## config.mk

```make
export PLATFORM = asap7
export DESIGN_NAME = matmul_result_reader
export DESIGN_NICKNAME = d
export VERILOG_FILES = /design/src/rtl/matmul_pkg.sv /design/src/rtl/matmul_rd_index_ctr.sv /design/src/rtl/matmul_result_reader.sv
export SDC_FILE = /design/constraint.sdc
export NUM_CORES = 1
export LEC_CHECK = 0
export ABC_AREA = 1
export ABC_CLOCK_PERIOD_IN_PS = 798
export BUFFER_PORTS_ARGS = -buffer_cell BUFx2_ASAP7_75t_R
export CORE_ASPECT_RATIO = 1.2
export CORE_MARGIN = 1.5
export CORE_UTILIZATION = 35
export CORNER = TC
export DETAILED_ROUTE_END_ITERATION = 6
export GPL_TIMING_DRIVEN = 0
export PLACE_DENSITY = 0.55
export SYNTH_ARGS = -nofsm -noshare
export SYNTH_HDL_FRONTEND = slang
export SYNTH_SLANG_ARGS = --single-unit
```

## constraint.sdc

```tcl
# times in ps, capacitances in fF
create_clock -name clk_i -period 798 [get_ports clk_i]
set_input_delay 0 -clock clk_i [delete_from_list [all_inputs] [get_ports clk_i]]
set_output_delay 0 -clock clk_i [all_outputs]
set_load 5 [all_outputs]
```

## src/rtl/matmul_pkg.sv

```systemverilog
// Shared matmul definitions: default widths, the result-reader state encoding and
// the element bit-offset helper that the array, reader and writer blocks all use.
package matmul_pkg;

    localparam int DATA_WIDTH_DEF = 16;
    localparam int BUS_WIDTH_DEF  = 32;
    localparam int ELEM_WIDTH_DEF = 2 * DATA_WIDTH_DEF;
    localparam int MAX_DIM_DEF    = BUS_WIDTH_DEF / DATA_WIDTH_DEF;

    typedef enum logic [1:0] {
        ST_IDLE   = 2'd0,
        ST_STREAM = 2'd1,
        ST_FLAGS  = 2'd2,
        ST_DONE   = 2'd3
    } rd_state_e;

    // Element (r,c) of the flat C matrix starts at this bit offset.
    function automatic int unsigned elem_offset(input int unsigned r,
                                                input int unsigned c,
                                                input int unsigned max_dim,
                                                input int unsigned elem_w);
        return (r * max_dim + c) * elem_w;
    endfunction

endpackage

```

## src/rtl/matmul_rd_index_ctr.sv

```systemverilog
// Row/column walker for the result reader: row-major order, column wraps at m,
// last_o marks element (n-1,m-1). The *_nxt_o outputs preview the post-advance position.
module matmul_rd_index_ctr (
    input  logic       clk_i,
    input  logic       rst_i,
    input  logic       clear_i,
    input  logic       advance_i,
    input  logic [1:0] n_dim_i,
    input  logic [1:0] m_dim_i,
    output logic [1:0] row_o,
    output logic [1:0] col_o,
    output logic [1:0] row_nxt_o,
    output logic [1:0] col_nxt_o,
    output logic       last_o
);

    logic col_wrap;

    always_comb begin
        col_wrap  = (col_o == m_dim_i - 2'd1);
        row_nxt_o = col_wrap ? row_o + 2'd1 : row_o;
        col_nxt_o = col_wrap ? 2'd0 : col_o + 2'd1;
        last_o    = col_wrap && (row_o == n_dim_i - 2'd1);
    end

    always_ff @(posedge clk_i or posedge rst_i) begin
        if (rst_i) begin
            row_o <= 2'd0;
            col_o <= 2'd0;
        end else if (clear_i) begin
            row_o <= 2'd0;
            col_o <= 2'd0;
        end else if (advance_i) begin
            row_o <= row_nxt_o;
            col_o <= col_nxt_o;
        end
    end

endmodule

```

## src/rtl/matmul_result_reader.sv

```systemverilog
// Snapshots the systolic array result and streams the valid N x M elements one per beat.
// Build option MATMUL_RD_FLAGS_BEAT_EN appends a beat carrying the masked overflow flags.
module matmul_result_reader
    import matmul_pkg::*;
#(
    parameter int DATA_WIDTH = DATA_WIDTH_DEF,
    parameter int BUS_WIDTH  = BUS_WIDTH_DEF,
    parameter int ADDR_WIDTH = 8,
    localparam int MAX_DIM   = BUS_WIDTH / DATA_WIDTH,
    localparam int ELEM_W    = 2 * DATA_WIDTH
) (
    input  logic                                clk_i,
    input  logic                                rst_i,
    input  logic                                start_i,
    input  logic [1:0]                          n_dim_i,
    input  logic [1:0]                          m_dim_i,
    input  logic [ADDR_WIDTH-1:0]               base_addr_i,
    input  logic [MAX_DIM*MAX_DIM*ELEM_W-1:0]   c_matrix_i,
    input  logic [MAX_DIM*MAX_DIM-1:0]          flags_i,
    output logic [BUS_WIDTH-1:0]                data_o,
    output logic [ADDR_WIDTH-1:0]               addr_o,
    output logic                                valid_o,
    input  logic                                ready_i,
    output logic                                busy_o,
    output logic                                done_o,
    output logic                                ovf_o,
    output logic [1:0]                          state_o
);

    localparam int NE = MAX_DIM * MAX_DIM;
    localparam int IW = $clog2(NE);

    localparam logic [1:0] IDLE   = ST_IDLE;
    localparam logic [1:0] STREAM = ST_STREAM;
    localparam logic [1:0] DONE   = ST_DONE;
`ifdef MATMUL_RD_FLAGS_BEAT_EN
    localparam logic [1:0] FLAGS  = ST_FLAGS;
`endif

    logic [1:0]            state_q;
    logic [NE*ELEM_W-1:0]  c_q;
    logic [NE-1:0]         flags_q;
    logic [1:0]            n_q;
    logic [1:0]            m_q;
    logic [ADDR_WIDTH-1:0] base_q;

    logic [1:0]            row, col, row_nxt, col_nxt;
    logic                  last;
    logic [IW-1:0]         cur_idx, nxt_idx;
    logic [ADDR_WIDTH-1:0] nxt_addr;
    logic [ELEM_W-1:0]     elem_a [NE];
    logic                  accept;

    function automatic logic [BUS_WIDTH-1:0] sext(input logic [ELEM_W-1:0] e);
        return BUS_WIDTH'($signed(e));
    endfunction

    // Dimensions above MAX_DIM are clamped; zero is kept so it can skip straight to DONE.
    function automatic logic [1:0] clamp_dim(input logic [1:0] d);
        if (int'(d) > MAX_DIM) return 2'(MAX_DIM);
        return d;
    endfunction

    for (genvar r = 0; r < MAX_DIM; r++) begin : g_row
        for (genvar c = 0; c < MAX_DIM; c++) begin : g_col
            assign elem_a[r*MAX_DIM+c] = c_q[elem_offset(r, c, MAX_DIM, ELEM_W) +: ELEM_W];
        end
    end

`ifdef MATMUL_RD_FLAGS_BEAT_EN
    logic [NE-1:0] valid_mask;
    for (genvar r = 0; r < MAX_DIM; r++) begin : g_mrow
        for (genvar c = 0; c < MAX_DIM; c++) begin : g_mcol
            assign valid_mask[r*MAX_DIM+c] = (r < int'(n_q)) && (c < int'(m_q));
        end
    end
`endif

    // Handshake: a beat transfers on a rising edge where valid_o && ready_i. valid_o,
    // data_o and addr_o are registers that only change after a transfer (or at capture),
    // so they are stable while stalled and never depend combinationally on ready_i.
    assign accept   = (state_q == STREAM) && valid_o && ready_i;
    assign cur_idx  = IW'(int'(row) * MAX_DIM + int'(col));
    assign nxt_idx  = IW'(int'(row_nxt) * MAX_DIM + int'(col_nxt));
    assign nxt_addr = base_q + ADDR_WIDTH'(int'(row_nxt) * MAX_DIM + int'(col_nxt));
    assign state_o  = state_q;

    matmul_rd_index_ctr u_idx (
        .clk_i     (clk_i),
        .rst_i     (rst_i),
        .clear_i   ((state_q == IDLE) && start_i),
        .advance_i (accept),
        .n_dim_i   (n_q),
        .m_dim_i   (m_q),
        .row_o     (row),
        .col_o     (col),
        .row_nxt_o (row_nxt),
        .col_nxt_o (col_nxt),
        .last_o    (last)
    );

    always_ff @(posedge clk_i or posedge rst_i) begin
        if (rst_i) begin
            state_q <= IDLE;
            c_q     <= '0;
            flags_q <= '0;
            n_q     <= 2'd0;
            m_q     <= 2'd0;
            base_q  <= '0;
            data_o  <= '0;
            addr_o  <= '0;
            valid_o <= 1'b0;
            busy_o  <= 1'b0;
            done_o  <= 1'b0;
            ovf_o   <= 1'b0;
        end else begin
            case (state_q)
                IDLE: begin
                    if (start_i) begin
                        c_q     <= c_matrix_i;
                        flags_q <= flags_i;
                        n_q     <= clamp_dim(n_dim_i);
                        m_q     <= clamp_dim(m_dim_i);
                        base_q  <= base_addr_i;
                        ovf_o   <= 1'b0;
                        busy_o  <= 1'b1;
                        if (n_dim_i == 2'd0 || m_dim_i == 2'd0) begin
                            state_q <= DONE;
                            done_o  <= 1'b1;
                        end else begin
                            state_q <= STREAM;
                            valid_o <= 1'b1;
                            data_o  <= sext(c_matrix_i[ELEM_W-1:0]);
                            addr_o  <= base_addr_i;
                        end
                    end
                end
                STREAM: begin
                    if (accept) begin
                        ovf_o <= ovf_o | flags_q[cur_idx];
                        if (last) begin
`ifdef MATMUL_RD_FLAGS_BEAT_EN
                            state_q <= FLAGS;
                            data_o  <= BUS_WIDTH'(flags_q & valid_mask);
                            addr_o  <= base_q + ADDR_WIDTH'(NE);
`else
                            state_q <= DONE;
                            valid_o <= 1'b0;
                            done_o  <= 1'b1;
`endif
                        end else begin
                            data_o <= sext(elem_a[nxt_idx]);
                            addr_o <= nxt_addr;
                        end
                    end
                end
`ifdef MATMUL_RD_FLAGS_BEAT_EN
                FLAGS: begin
                    if (valid_o && ready_i) begin
                        state_q <= DONE;
                        valid_o <= 1'b0;
                        done_o  <= 1'b1;
                    end
                end
`endif
                DONE: begin
                    state_q <= IDLE;
                    busy_o  <= 1'b0;
                    done_o  <= 1'b0;
                end
                default: state_q <= IDLE;
            endcase
        end
    end

endmodule

```

# [Word-level counts from Yosys, hierarchy flattened]
# Cells that the tools add are included.
[totals] wordCells=107 mem_count=0 in_bits=148 mem_bits_rw=0 register_bits=194 romBits=0 latch_bits=0
[classes] n_mul=0 eq_ne=10 n_shift=0 addsub=7 n_lt_le_gt_ge=4 div=0 muxes=51 bitwise=2 reduce_logical=19
[ops] operator="$mux 32" count=6
[ops] operator="$bmux 32 s2" count=1
[ops] operator="$pmux 32 s2" count=1
[ops] operator="$mux 8" count=4
[ops] operator="$mux 2" count=14
[ops] operator="$mux 1" count=18
[ops] operator="$pmux 8 s2" count=1
[ops] operator="$reduce_and 5->1" count=3
[ops] operator="$ne 2x2->1 const B" count=5
[ops] operator="$add 8x4->8" count=1
[ops] operator="$logic_not 2->1" count=3
[ops] operator="$pmux 1 s2" count=3
[ops] operator="$reduce_and 3->1" count=2
[ops] operator="$reduce_bool 2->1" count=3
[ops] operator="$add 2x1->2 const B" count=2
[ops] operator="$add 3x2->4" count=1
[ops] operator="$eq 2x2->1" count=2
[ops] operator="$gt 2x2->1 const B" count=2
[ops] operator="$logic_and 1x1->1" count=4
[ops] operator="$pmux 2 s2" count=1
[ops] operator="$reduce_and 2->1" count=2
[ops] operator="$sub 2x1->2 const B" count=2
[ops] operator="$ge 3x3->1 const B" count=1
[ops] operator="$lt 2x3->1 const B" count=1
[ops] operator="10 further kinds" count=10

# [Depth between registers and ports, before layout]
# Gate-level depths: netlist of run 1.
[depth] depth_word=11 ltp_mapped=16 depth_no_buf=14

# [By module]
# From an unflattened synthesis of run 1, not the netlist that was laid out.
[hier_totals] hier_cells=967 hier_area_um2=143.001
[by_module_without_submodules] module="matmul_result_reader" cells_each=923 n_inst=1 seq_area_each_um2=72.025 area_each_um2=137.839
[by_module_without_submodules] module="matmul_rd_index_ctr" cells_each=44 n_inst=1 seq_area_each_um2=1.516 area_each_um2=5.161

# [Worst setup path before layout of run 1]
# OpenSTA, ideal clock, no wires.
[synth_path] path_kind="register to register" from="register u_idx.col_o[1]" to="register addr_o[4]" setup_ps=24.1 path_slack_ps=360.6 period_less_slack_ps=437.4 arrival_time_ps=413.3 stages_incl_launch_ff=16 t_required_ps=773.9 n_path_buf=1 cell_sequence="DFFASRHQNx1 -> XOR2x1 -> OAI21x1 -> NAND2x2 -> XOR2x1 -> NAND2x1 -> AND2x4 -> BUFx6f -> FAx1 -> INVx1 -> AND2x2 -> NAND3x1 -> AND2x2 -> XOR2x1 -> NOR2x1 -> OAI21x1"
[synth_via] elab_chain_cells=7 elab_cells_between_ends=12
[synth_lines] item="start: declaration" line="matmul_rd_index_ctr.sv:11" source="output logic [1:0] col_o,"
[synth_lines] item="start signal: assignment" line="matmul_rd_index_ctr.sv:35" source="col_o <= col_nxt_o;"
[synth_lines] item="$add 2x1->2 / $eq 2x2->1 (equally long branches)" line="matmul_rd_index_ctr.sv:22, matmul_rd_index_ctr.sv:20"
[synth_lines] item="$mux 2 (on tied branches)" line="matmul_rd_index_ctr.sv:22, matmul_rd_index_ctr.sv:21"
[synth_lines] item="$add 3x2->4" line="matmul_result_reader.sv:85" source="assign nxt_addr = base_q + ADDR_WIDTH'(int'(row_nxt) * MAX_DIM + int'(col_nxt));"
[synth_lines] item="$add 8x4->8" line="matmul_result_reader.sv:85"
[synth_lines] item="$mux 8" line="matmul_result_reader.sv:141" source="if (last) begin"
[synth_lines] item="$mux 8" line="matmul_result_reader.sv:139" source="if (accept) begin"
[synth_lines] item="$pmux 8 s2" line="matmul_result_reader.sv:117" source="case (state_q)"
[synth_lines] item="end signal: assignment" line="matmul_result_reader.sv:134" source="addr_o <= base_addr_i;"
[synth_lines] item="end signal: assignment" line="matmul_result_reader.sv:153" source="addr_o <= nxt_addr;"
[synth_lines] item="end: declaration" line="matmul_result_reader.sv:21" source="output logic [ADDR_WIDTH-1:0] addr_o,"
# Several ways; a longest one is shown, not always the timed one. The select of a mux whose other input is x is not followed.
# A chain may end at the register's enable or synchronous reset.

# [Worst setup path after layout of run 1]
# Ends and elaborated chain as after synthesis.

==> metrics.md, run 1 <==
| Metric | Value |
|---|---|
| Synth Instances | `~1,000` |
| #FFs+latches synth | `around 190` |
| CORE AREA | `~410 um2` |
| Synth warnings | `1` |
| Status | `finished, final reports clean` |
| Crit. End Element | `flop` |
| Clock sink count | `slightly below 200` |
| Die footprint | `552 um2` |
| Routed WL per cell | `roughly 2.1 um` |
| Clk pin slew, worst setup/hold paths | `about 15 ps` |
| Diode count | `0` |
| Post-route DRC | `0` |
| Max frequency | `slightly above 2000 MHz` |
| Leakage | `approximately 160 nW` |
| Vias in the first global route | `around 12,000` |
| Via Count | `around 14,000` |
| GRT Residual Overflow | `0` |
| TritonCTS clock tree | `done` |
| Final wirelength | `4690 um` |
| Max-capacitance violation count | `0` |
| DRT Pass-1 Iters | `4` |
| RSZ-0062 raised after global routing | `no` |
| Final #Nets | `2,186` |
| Cell Pwr Density | `just under 10,000 mW/mm2` |
| Arr. time, crit path | `549 ps` |
| HP Class | `in2async` |
| Wire length on M2 | `between 1500 and 2000 um` |
| Setup CP Type | `reg2reg` |
| Die width | `between 20 and 25 um` |
| Die Y | `about 25 um` |
| Syn avg cell area | `between 0.1 and 0.15 um2` |
| Global-route wire length before repair | `about 6500 um` |
| Most frequent cells in the layout | `BUFx2, AO21x1, DFFASRHQNx1, TIEHIx1, NOR2x1` |
| M4 WL | `342 um` |
| Critical path required time | `858 ps` |
| Top_reg_cell synth | `DFFASRHQNx1` |
| Initial Util | `roughly 35%` |
| Cts repair resizes | `0` |
| RD Place Congestion | `between 0.5 and 0.6` |
| Area growth from synthesis to layout | `55.6%` |
| Crit path time final | `around 500 ps` |
| DR vias/cell | `6.17` |
| Commonest non-fill, non-tap cell in the layout | `BUFx2` |
| Post-route insts no fill | `about 2,200` |
| Pins Over Slew Limit | `0` |
| H-tree depth | `4` |
| Power, Total | `2.20 mW` |
| Fin. Hold Viols | `0` |
| DR iter-0 viols | `about 180` |
| CP max FO | `10` |
| Post-route clock skew | `approximately 7.8 ps` |
| Post-DRT Antenna Nets | `0` |
| Distinct cell type count of the synthesized netlist | `32` |
| Min Hold Slack | `2.98 ps` |
| Max rail drop VDD | `about 0.0036 V` |
| Worst rel slew slack | `~29%` |
| Final setup viols | `0` |
| Root Driver | `BUFx8` |
| Slew @ Worst Pin | `approximately 230 ps` |
| # IOs | `194` |
| # port buffers | `a little under 200` |
| Bufs on Longest Clock Path | `2` |
| Seq/Total Area, Yosys | `between 50 and 60%` |
| FP Rows | `82` |
| Largest net degree at the start of global routing | `56` |
| Clk Latency, worst-skew pair | `roughly 83 ps` |
| Inst Count DP | `between 1,500 and 2,000` |
| Cell area after synthesis | `~150 um2` |
| Fill count | `approximately 2,200` |
| Routed M3 length | `about 2400 um` |
| Layout cell share with drive strength beyond 1 | `roughly 53%` |
| CTS Buf Count | `17` |
| HPWL after DPL | `~3100 um` |
| Post-CTS setup buffers | `0` |
| Final Cycle Share | `about three fifths` |
| Crit start category | `flop` |
| Share of async-settable or async-resettable flops after synthesis | `between 90% and 100%` |
| GRT Total Usage | `a little under a tenth` |
| Final TNS setup | `0 ps` |
==> Yosys cell counts (5+ instances only) <==
| cell type | n | share of area [%] |
|---|---|---|
| NOR2x1 | 156 | 9.3 |
| DFFASRHQNx1 | 194 | 50 |
| OAI21x1 | 16 | 1.3 |
| INVx1 | 72 | 2.1 |
| AOI22x1 | 32 | 3.2 |
| AOI21x1 | 47 | 3.7 |
| NAND2x1 | 9 | 0.54 |
| INVx2 | 5 | 0.20 |
| OR2x2 | 66 | 3.9 |
| BUFx6f | 5 | 0.50 |
| AND2x2 | 13 | 0.77 |
| BUFx3 | 8 | 0.48 |
| BUFx2 | 53 | 2.6 |
| AO21x1 | 218 | 13 |
| OA21x2 | 67 | 4.7 |
==> what timing repair did <==
item,4_1_cts,5_1_grt
endpoints found under the hold margin,238,227
endpoints found under the setup margin,0,0
hold buffers,318,310
==> path summary, 6_finish.rpt <==
path                                   to           start  slack (ps)  depth (start not counted)
worst max register to register  addr_o[4]  u_idx.col_o[1]         309                         15
worst min register to register  data_o[7]       data_o[7]          58                          1
max in group asynchronous         c_q[80]           rst_i         685                          7
worst min-delay path              c_q[88]           rst_i           3                          6
worst max-delay path            addr_o[4]  u_idx.col_o[1]         309                         15
min in group clk_i                c_q[47]  c_matrix_i[47]           5                          6
==> metrics by stage <==
stage / setup WS (ps) / utilization [%] / instance area [um2]
floorplan: 267 / - / 155
CTS: 307 / 49.8 / 206
detailed placement: 308 / 42.4 / 175
global route: 286 / 55.2 / 228
global placement: 57.5 / 42.1 / 174
finish: 309 / 55.2 / 228
==> critical path, stage by stage, from the launching register on <==
cell	delay, ps
DFFASRHQNx1	81
XOR2x1	36
OAI21x1	37
NAND2x2	34
XOR2x1	30
NAND2x1	13
AND2x4	26
BUFx6f	27
FAx1	25
INVx1	21
AND2x2	26
NAND3x1	21
AND2x2	30
XOR2x1	23
NOR2x1	15
OAI21x1	16
==> flip-flops by register name, indices dropped and copies added, names as in the netlist <==
| name | count |
|---|---|
| data_o | 32 |
| flags_q | 4 |
| n_q | 2 |
| valid_o | 1 |
| addr_o | 8 |
| u_idx.row_o | 2 |
| state_o | 2 |
| busy_o | 1 |
| done_o | 1 |
| c_q | 128 |
| u_idx.col_o | 2 |
| base_q | 8 |
| m_q | 2 |
| ovf_o | 1 |
==> report_power, final <==
part	switching [mW]	total, mW	internal [mW]
Clock	0.130	0.291	0.161
Sequential	0.110	0.606	0.497
Combinational	0.642	1.30	0.659
==> metal layers <==
layer / share of wire [%] / vias to the layer above / track usage [%]
M7: 0 / - / 0
M6: 0 / 0 / 0
M5: 3.6 / 0 / 3.00
M4: 7.3 / 143 / 2.34
M3: 52 / 761 / 20.2
M2: 37 / 7574 / 20.9
M1: - / 5178 / -
==> cell families after synthesis <==
logic type | share of synthesized area [%]
AO/OA/AOI/OAI | 26.9
other | 0.0298
buffers and inverters | 6.21
XOR/XNOR | 1.13
flip-flops | 50.1
adder cells (fa/ha/maj) | 0.278
AND/OR/NAND/NOR | 15.4
==> area by class of cell <==
class                      count  area (um2)  share of cell area (%)
buffer                        68        5.53                    2.42
clock buffer                  20        5.76                    2.52
clock inverter                12        1.43                   0.625
inverter                      79        3.63                    1.59
multi-input combinational    658        64.2                    28.1
sequential                   194        73.5                    32.2
tap                          164        4.78                    2.09
tie                          194        8.49                    3.71
timing repair buffer         824        61.2                    26.8
Power figures use the tool's default switching activity.
==> run 2: changes to the inputs <==
Settings changed: ABC_CLOCK_PERIOD_IN_PS 798 to 390, PLACE_DENSITY 0.55 to 0.57.
Clock period 798 ps to 390 ps, I/O delays scaled along.
==> run 2 against run 1 <==
The flow now finishes with violations (setup timing). Hold slack gained 1.7 ps. Largest cell class unchanged. Cell area is essentially flat. Critical path type unchanged. First-iteration DRC count grew 13%. Register-to-register slack lost 320 ps. Clock power grew 100%. Via count shrank 0.91%. Non-clock buffer count grew 2. Clock-buffer cell count grew 2. Global-route usage shrank 0.093 points.
==> metrics.md, run 2 (synthesis gave the netlist of run 1 again) <==
| Metric | Value |
|---|---|
| Status | `complete, but fails checks` |
| Failing checks | `setup timing` |
| HPWL after DPL | `3110 um (-1.1%)` |
| CP max FO | `3 (-7)` |
| Largest regs | `c_q: 128 flops, data_o: 32 flops` |
| Final setup viols | `5 (+5)` |
| Max-capacitance violation count | `0 (unchanged)` |
| Layout cell share with drive strength beyond 1 | `53.2% (+0.094 points)` |
| Largest net degree at the start of global routing | `80 (+43%)` |
| Routed WL per cell | `2.08 um (-1.7%)` |
| RD Place Congestion | `0.564 (+2.2%)` |
| Most frequent cells in the layout | `BUFx2, AO21x1, DFFASRHQNx1, TIEHIx1, NOR2x1` |
| Worst rel slew slack | `31.3% (+2.5 points)` |
| RSZ-0062 raised after global routing | `yes` |
| # IOs | `194 (unchanged)` |
| Routed M3 length | `2380 um (-2.1%)` |
| Max rail drop VDD | `0.00682 V (+88%)` |
| Commonest non-fill, non-tap cell in the layout | `BUFx2` |
| DR vias/cell | `6.11 (-1.0%)` |
| Crit start category | `flop` |
| Leakage | `164 nW (+0.54%)` |
| GRT Total Usage | `9.45% (-0.093 points)` |
| H-tree depth | `4 (unchanged)` |
| Crit path time final | `405 ps (-84.5 ps)` |
| Critical path required time | `451 ps (-407 ps)` |
| Setup CP Type | `reg2reg` |
| Wire length on M2 | `1730 um (-1.1%)` |
| Final Cycle Share | `104% (+42 points)` |
| Post-route clock skew | `7.57 ps (-0.209 ps)` |
| Root Driver | `BUFx8` |
| Inst Count DP | `1,552 (-0.064%)` |
| Die width | `21.7 um (unchanged)` |
| Worst path cell trace | `XNOR2x2 -> OAI21x1 -> NAND2x2 -> XOR2x1 -> NAND2x1 -> AND2x6 -> FAx1 -> INVx1 -> AND2x2 -> NAND3x1 -> AND2x2 -> BUFx3 -> OAI21x1 -> NAND2x1 -> AOI21x1` |
| CTS Buf Count | `17 (unchanged)` |
| # port buffers | `193 (unchanged)` |
| CORE AREA | `414 um2 (unchanged)` |
| PnR worst setup slack | `-14.5 ps (-324 ps)` |
| Clock sink count | `194 (unchanged)` |
| Post-route insts no fill | `2,215 (+0.090%)` |
| Slew @ Worst Pin | `220 ps (-8.06 ps)` |
| Post-DRT Antenna Nets | `0 (unchanged)` |
| Final wirelength | `4620 um (-1.6%)` |
| Post-route core utilization | `55.2% (about the same)` |
| Largest register by flop count | `c_q` |
| Place WS | `-97.3 ps (-405 ps)` |
| Max reg flops | `128 (unchanged)` |
| Pins Over Slew Limit | `0 (unchanged)` |
| Clk pin slew, worst setup/hold paths | `16 ps (about the same)` |
| Global-route wire length before repair | `6490 um (-0.69%)` |
| Via Count | `13,532 (-0.91%)` |
| TritonCTS clock tree | `done` |
| Reg-to-reg slack, setup | `-15 ps (-324 ps)` |
| Final #Nets | `2,188 (+0.091%)` |
| DR iter-0 viols | `206 (+13%)` |
| DRT Pass-1 Iters | `4 (unchanged)` |
| Max frequency | `2470 MHz (+21%)` |
| Cell Pwr Density | `19,600 mW/mm2 (+100%)` |
| Fin. Hold Viols | `0 (unchanged)` |
| GRT Residual Overflow | `0 (unchanged)` |
| Bufs on Longest Clock Path | `2 (unchanged)` |
| Area growth from synthesis to layout | `55.6% (about the same)` |
| HP Class | `in2reg` |
| Post-route DRC | `0 (unchanged)` |
| Crit path buf inv count | `2 (unchanged)` |
| Die footprint | `552 um2 (unchanged)` |
| Clk Latency, worst-skew pair | `83 ps (about the same)` |
| Diode count | `0 (unchanged)` |
| Fill count | `2,217 (+1.2%)` |
| Vias in the first global route | `11,670 (+0.077%)` |
| Power, Total | `4.49 mW (+100%)` |
| Die Y | `25.4 um (unchanged)` |
| M4 WL | `333 um (-2.6%)` |
| Cell family with most CP delay | `simple AND/OR/NAND/NOR gates` |
| Crit path max-delay cell type | `DFFASRHQNx1` |
| Min Hold Slack | `4.70 ps (+1.73 ps)` |
| Arr. time, crit path | `466 ps (-83 ps)` |
| FP Rows | `82 (unchanged)` |
| Initial Util | `35.5% (unchanged)` |
| Max incr delay on CP | `71 ps (-10 ps)` |
| Crit. End Element | `flop` |
[run 2: changes by cell type in the layout (fill, tap and decap cells not counted)]
cell | before | now
AND2x4 | 1 | 0
BUFx3 | 8 | 27
BUFx12f | 0 | 1
NOR2x1 | 156 | 155
BUFx24 | 3 | 2
INVx3 | 3 | 4
INVx5 | 5 | 2
INVx4 | 4 | 5
NOR2x2 | 0 | 1
AND2x6 | 0 | 1
CKINVDCx6p67 | 1 | 0
BUFx10 | 1 | 2
BUFx2 | 875 | 860
BUFx6f | 5 | 4
[run 2: timing repair]
action / in CTS / in global routing
endpoints found under the hold margin: 268 / 182
setup buffers: 15 / 5
gates resized for setup: 6 / 0
setup endpoints to repair: 22 / 36
pin swaps: 13 / 8
gates cloned: 0 / 0
hold buffers: 322 / 292
[run 2: power breakdown]
part           switching, mW  total [mW]  internal (mW)  leakage [nW]
logic                   1.30        2.66           1.36           120
registers              0.223        1.24           1.02          33.8
clock network          0.252       0.589          0.337          10.5
total                   1.78        4.49           2.71           164
[run 2: worst paths after layout]
check	startpoint	to	cells after the start
hold reg to reg	data_o[26]	data_o[26]	1
setup / recovery	u_idx.col_o[1]	addr_o[5]	15
max in group asynchronous	rst_i	c_q[88]	7
setup reg to reg	u_idx.col_o[1]	addr_o[5]	15
min in group asynchronous	rst_i	c_q[62]	7
hold / removal	n_dim_i[1]	n_q[1]	7
[run 2: per-stage QoR]
stage                     TNS (ps)  area, um2
after floorplan               -209        155
after global placement        -536        174
after detailed placement      -544        175
after CTS                    -72.2        207
after global routing          -449        229
final                        -55.9        229
[run 2: worst min-delay path: cells and delay by family]
| family | cells | cell delay, ps |
|---|---|---|
| compound gates | 1 | 8 |
| buf+inv | 5 | 74 |
| simple gates | 1 | 19 |
[run 2: final cells by class]
cell class / count / area, um2 / area share, %
Buffer: 66 / 5.50 / 2.41
Clock buffer: 22 / 6.04 / 2.64
Clock inverter: 10 / 0.904 / 0.396
Inverter: 79 / 3.66 / 1.60
Multi-Input combinational cell: 658 / 64.2 / 28.1
Sequential cell: 194 / 73.5 / 32.2
Tap cell: 164 / 4.78 / 2.09
Tie cell: 194 / 8.49 / 3.71
Timing Repair Buffer: 828 / 61.4 / 26.9
[run 2: routing by layer]
metal,vias up,share of wire [%],track usage (%)
M7,-,0,0
M6,0,0,0
M3,690,52,19.6
M5,2,3.8,3.10
M1,5181,-,-
M4,144,7.2,2.37
M2,7515,37,20.9
==> run 3: changes to the inputs <==
Settings changed: SETUP_SLACK_MARGIN set to 50.0.
==> run 3 against run 2 <==
The run still ends with setup timing unresolved. Critical path depth unchanged. Sequential power about the same. Hold slack lost 1.5 ps. Sequential share of layout area fell by 0.43 points. Largest cell class unchanged.
==> metrics.md, run 3 (synthesis gave the netlist of run 1 again) <==
| Metric | Value |
|---|---|
| M4 Track Usage GR | `2.25% (-0.12 points)` |
| Max rail drop VDD | `0.00784 V (+15%)` |
| Min Hold Slack | `3.16 ps (-1.54 ps)` |
| FP Rows | `82 (unchanged)` |
| Worst rel slew slack | `49.0% (+18 points)` |
| Final Cycle Share | `109% (+5.1 points)` |
| Arr. time, crit path | `484 ps (+18 ps)` |
| DR iter-0 viols | `191 (-7.3%)` |
| Largest net degree at the start of global routing | `76 (-5.0%)` |
| Post-route core utilization | `56.0% (+0.74 points)` |
| Die width | `21.7 um (unchanged)` |
| Via Count | `13,769 (+1.8%)` |
| Reg2Reg Depth | `15 (unchanged)` |
| CP max FO | `3 (unchanged)` |
| Crit start category | `flop` |
| HP Class | `in2async` |
| Final wirelength | `4800 um (+4.1%)` |
| Post-route DRC | `0 (unchanged)` |
| Pins Over Slew Limit | `0 (unchanged)` |
| Diode count | `0 (unchanged)` |
| Routed WL per cell | `2.17 um (+4.2%)` |
| Failing checks | `setup timing` |
| DRT Pass-1 Iters | `4 (unchanged)` |
| Slew @ Worst Pin | `163 ps (-56.5 ps)` |
| Worst path cell trace | `XOR2x1 -> OAI21x1 -> NAND2x2 -> XOR2x1 -> NAND2x1 -> AND2x4 -> BUFx12f -> FAx1 -> INVx1 -> AND2x2 -> NAND3x1 -> AND2x2 -> XOR2x1 -> NOR2x1 -> OAI21x1` |
| Crit path from | `m_q[1]` |
| R2r endpoint | `addr_o[4]` |
| Max incr delay on CP | `71 ps (about the same)` |
| Worst flop-to-flop path startpoint | `m_q[1]` |
| # IOs | `194 (unchanged)` |
| Commonest non-fill, non-tap cell in the layout | `BUFx2` |
| TritonCTS clock tree | `done` |
| Placed Area | `175 um2 (+0.12%)` |
| Critical path required time | `449 ps (-2 ps)` |
| Bufs on Longest Clock Path | `2 (unchanged)` |
| Crit path max-delay cell type | `DFFASRHQNx1` |
| Power, Total | `4.75 mW (+5.9%)` |
| M3 usage | `20.3% (+0.69 points)` |
| Vias in the first global route | `11,902 (+2.0%)` |
| Max frequency | `2360 MHz (-4.7%)` |
| Crit path time final | `424 ps (+19.9 ps)` |
| CP dominant cell by count | `XOR2x1` |
| Worst path depth | `15 (unchanged)` |
| Fin area | `232 um2 (+1.3%)` |
| RSZ-0062 raised after global routing | `yes` |
| M2 usage | `21.7% (+0.75 points)` |
| Most used routing layer | `M2` |
| Largest register by flop count | `c_q` |
| Clock sink count | `194 (unchanged)` |
| Setup CP Type | `reg2reg` |
| Post-route insts no fill | `2,212 (-0.14%)` |
| Final setup viols | `6 (+1)` |
| Max-capacitance violation count | `0 (unchanged)` |
| Die footprint | `552 um2 (unchanged)` |
| Post-route clock skew | `7.27 ps (-0.303 ps)` |
| Status | `complete, but fails checks` |
| Layout cell share with drive strength beyond 1 | `53.3% (+0.078 points)` |
| Root Driver | `BUFx8` |
| RD Place Congestion | `0.556 (-1.4%)` |
| Area growth from synthesis to layout | `57.7%` |
| Largest regs | `c_q: 128 flops, data_o: 32 flops` |
| HPWL after DPL | `3070 um (-1.1%)` |
| Final TNS setup | `-155 ps (-99.3 ps)` |
| Fill count | `2,169 (-2.2%)` |
| Reg-to-reg slack, setup | `-34 ps (-20 ps)` |
| Crit. End Element | `flop` |
| Most frequent cells in the layout | `BUFx2, AO21x1, DFFASRHQNx1, TIEHIx1, NOR2x1` |
| Place WS | `-106 ps (-8.72 ps)` |
| H-tree depth | `4 (unchanged)` |
| CP endpoint | `addr_o[4]` |
| # port buffers | `193 (unchanged)` |
| Post-DRT Antenna Nets | `0 (unchanged)` |
| PnR worst setup slack | `-34.4 ps (-19.9 ps)` |
| Clk Latency, worst-skew pair | `82 ps (about the same)` |
| DR vias/cell | `6.22 (+1.9%)` |
| Leakage | `170 nW (+3.5%)` |
| Final #Nets | `2,186 (-0.091%)` |
| Crit path buf inv count | `2 (unchanged)` |
| Clk pin slew, worst setup/hold paths | `15 ps (about the same)` |
| Inst Count DP | `1,552 (unchanged)` |
| CTS Buf Count | `17 (unchanged)` |
| CORE AREA | `414 um2 (unchanged)` |
| Cell family with most CP delay | `simple AND/OR/NAND/NOR gates` |
| Max reg flops | `128 (unchanged)` |
| GRT Total Usage | `9.65% (+0.20 points)` |
| Cell Pwr Density | `20,500 mW/mm2 (+4.5%)` |
| Fin. Hold Viols | `0 (unchanged)` |
| Initial Util | `35.5% (unchanged)` |
| GRT Residual Overflow | `0 (unchanged)` |
| Die Y | `25.4 um (unchanged)` |
| Global-route wire length before repair | `6670 um (+2.7%)` |
[run 3: worst register-to-register path, stage delays in order, from the launching register on]
cell and delay [ps]:
DFFASRHQNx1 71, XOR2x1 33, OAI21x1 23, NAND2x2 24, XOR2x1 28, NAND2x1 13
AND2x4 23, BUFx12f 19, FAx1 21, INVx1 21, AND2x2 27, NAND3x1 20
AND2x2 27, XOR2x1 23, NOR2x1 14, OAI21x1 16
[run 3: how the worst min path moves through the flow]
stage          slack [ps]             from        endpoint
6_report                3            rst_i          c_q[2]
5_1_grt                 2          ready_i  u_idx.col_o[1]
4_1_cts               -60   c_matrix_i[60]         c_q[60]
3_5_place_dp           25  c_matrix_i[103]        c_q[103]
3_3_place_gp           25  c_matrix_i[104]        c_q[104]
2_1_floorplan           7       m_dim_i[0]          m_q[0]
[run 3: final cells by class]
cell class                 instances  area (um2)  share of cell area, %
buffer                            68        7.01                   3.03
clock buffer                      26        6.93                   2.99
sequential                       194        73.5                   31.8
timing repair buffer             824        62.2                   26.9
tie                              194        8.49                   3.66
inverter                          79        3.79                   1.64
tap                              164        4.78                   2.06
multi-input combinational        658        64.4                   27.8
clock inverter                     5       0.423                  0.183
[run 3: report_power, final]
group / leakage, nW / total (mW) / switching (mW) / internal (mW)
combinational: 125 / 2.90 / 1.37 / 1.53
sequential: 33.8 / 1.24 / 0.224 / 1.02
clock: 11.2 / 0.618 / 0.241 / 0.377
total: 170 / 4.75 / 1.83 / 2.92
[run 3: layer usage]
layer  share of wire (%)  wire length, um  vias up
M3                    52             2480      795
M1                     -                -     5177
M7                     0                0        -
M2                    37             1760     7646
M6                     0                0        0
M5                   3.6              173        2
M4                   8.0              386      149
[run 3: timing repair]
action | CTS | global route
gates resized for setup | 49 | 11
hold buffers | 322 | 281
endpoints found under the setup margin | 40 | 108
hold endpoints to repair | 249 | 225
setup buffers | 21 | 2
pin swaps | 41 | 9
gates cloned | 3 | 0
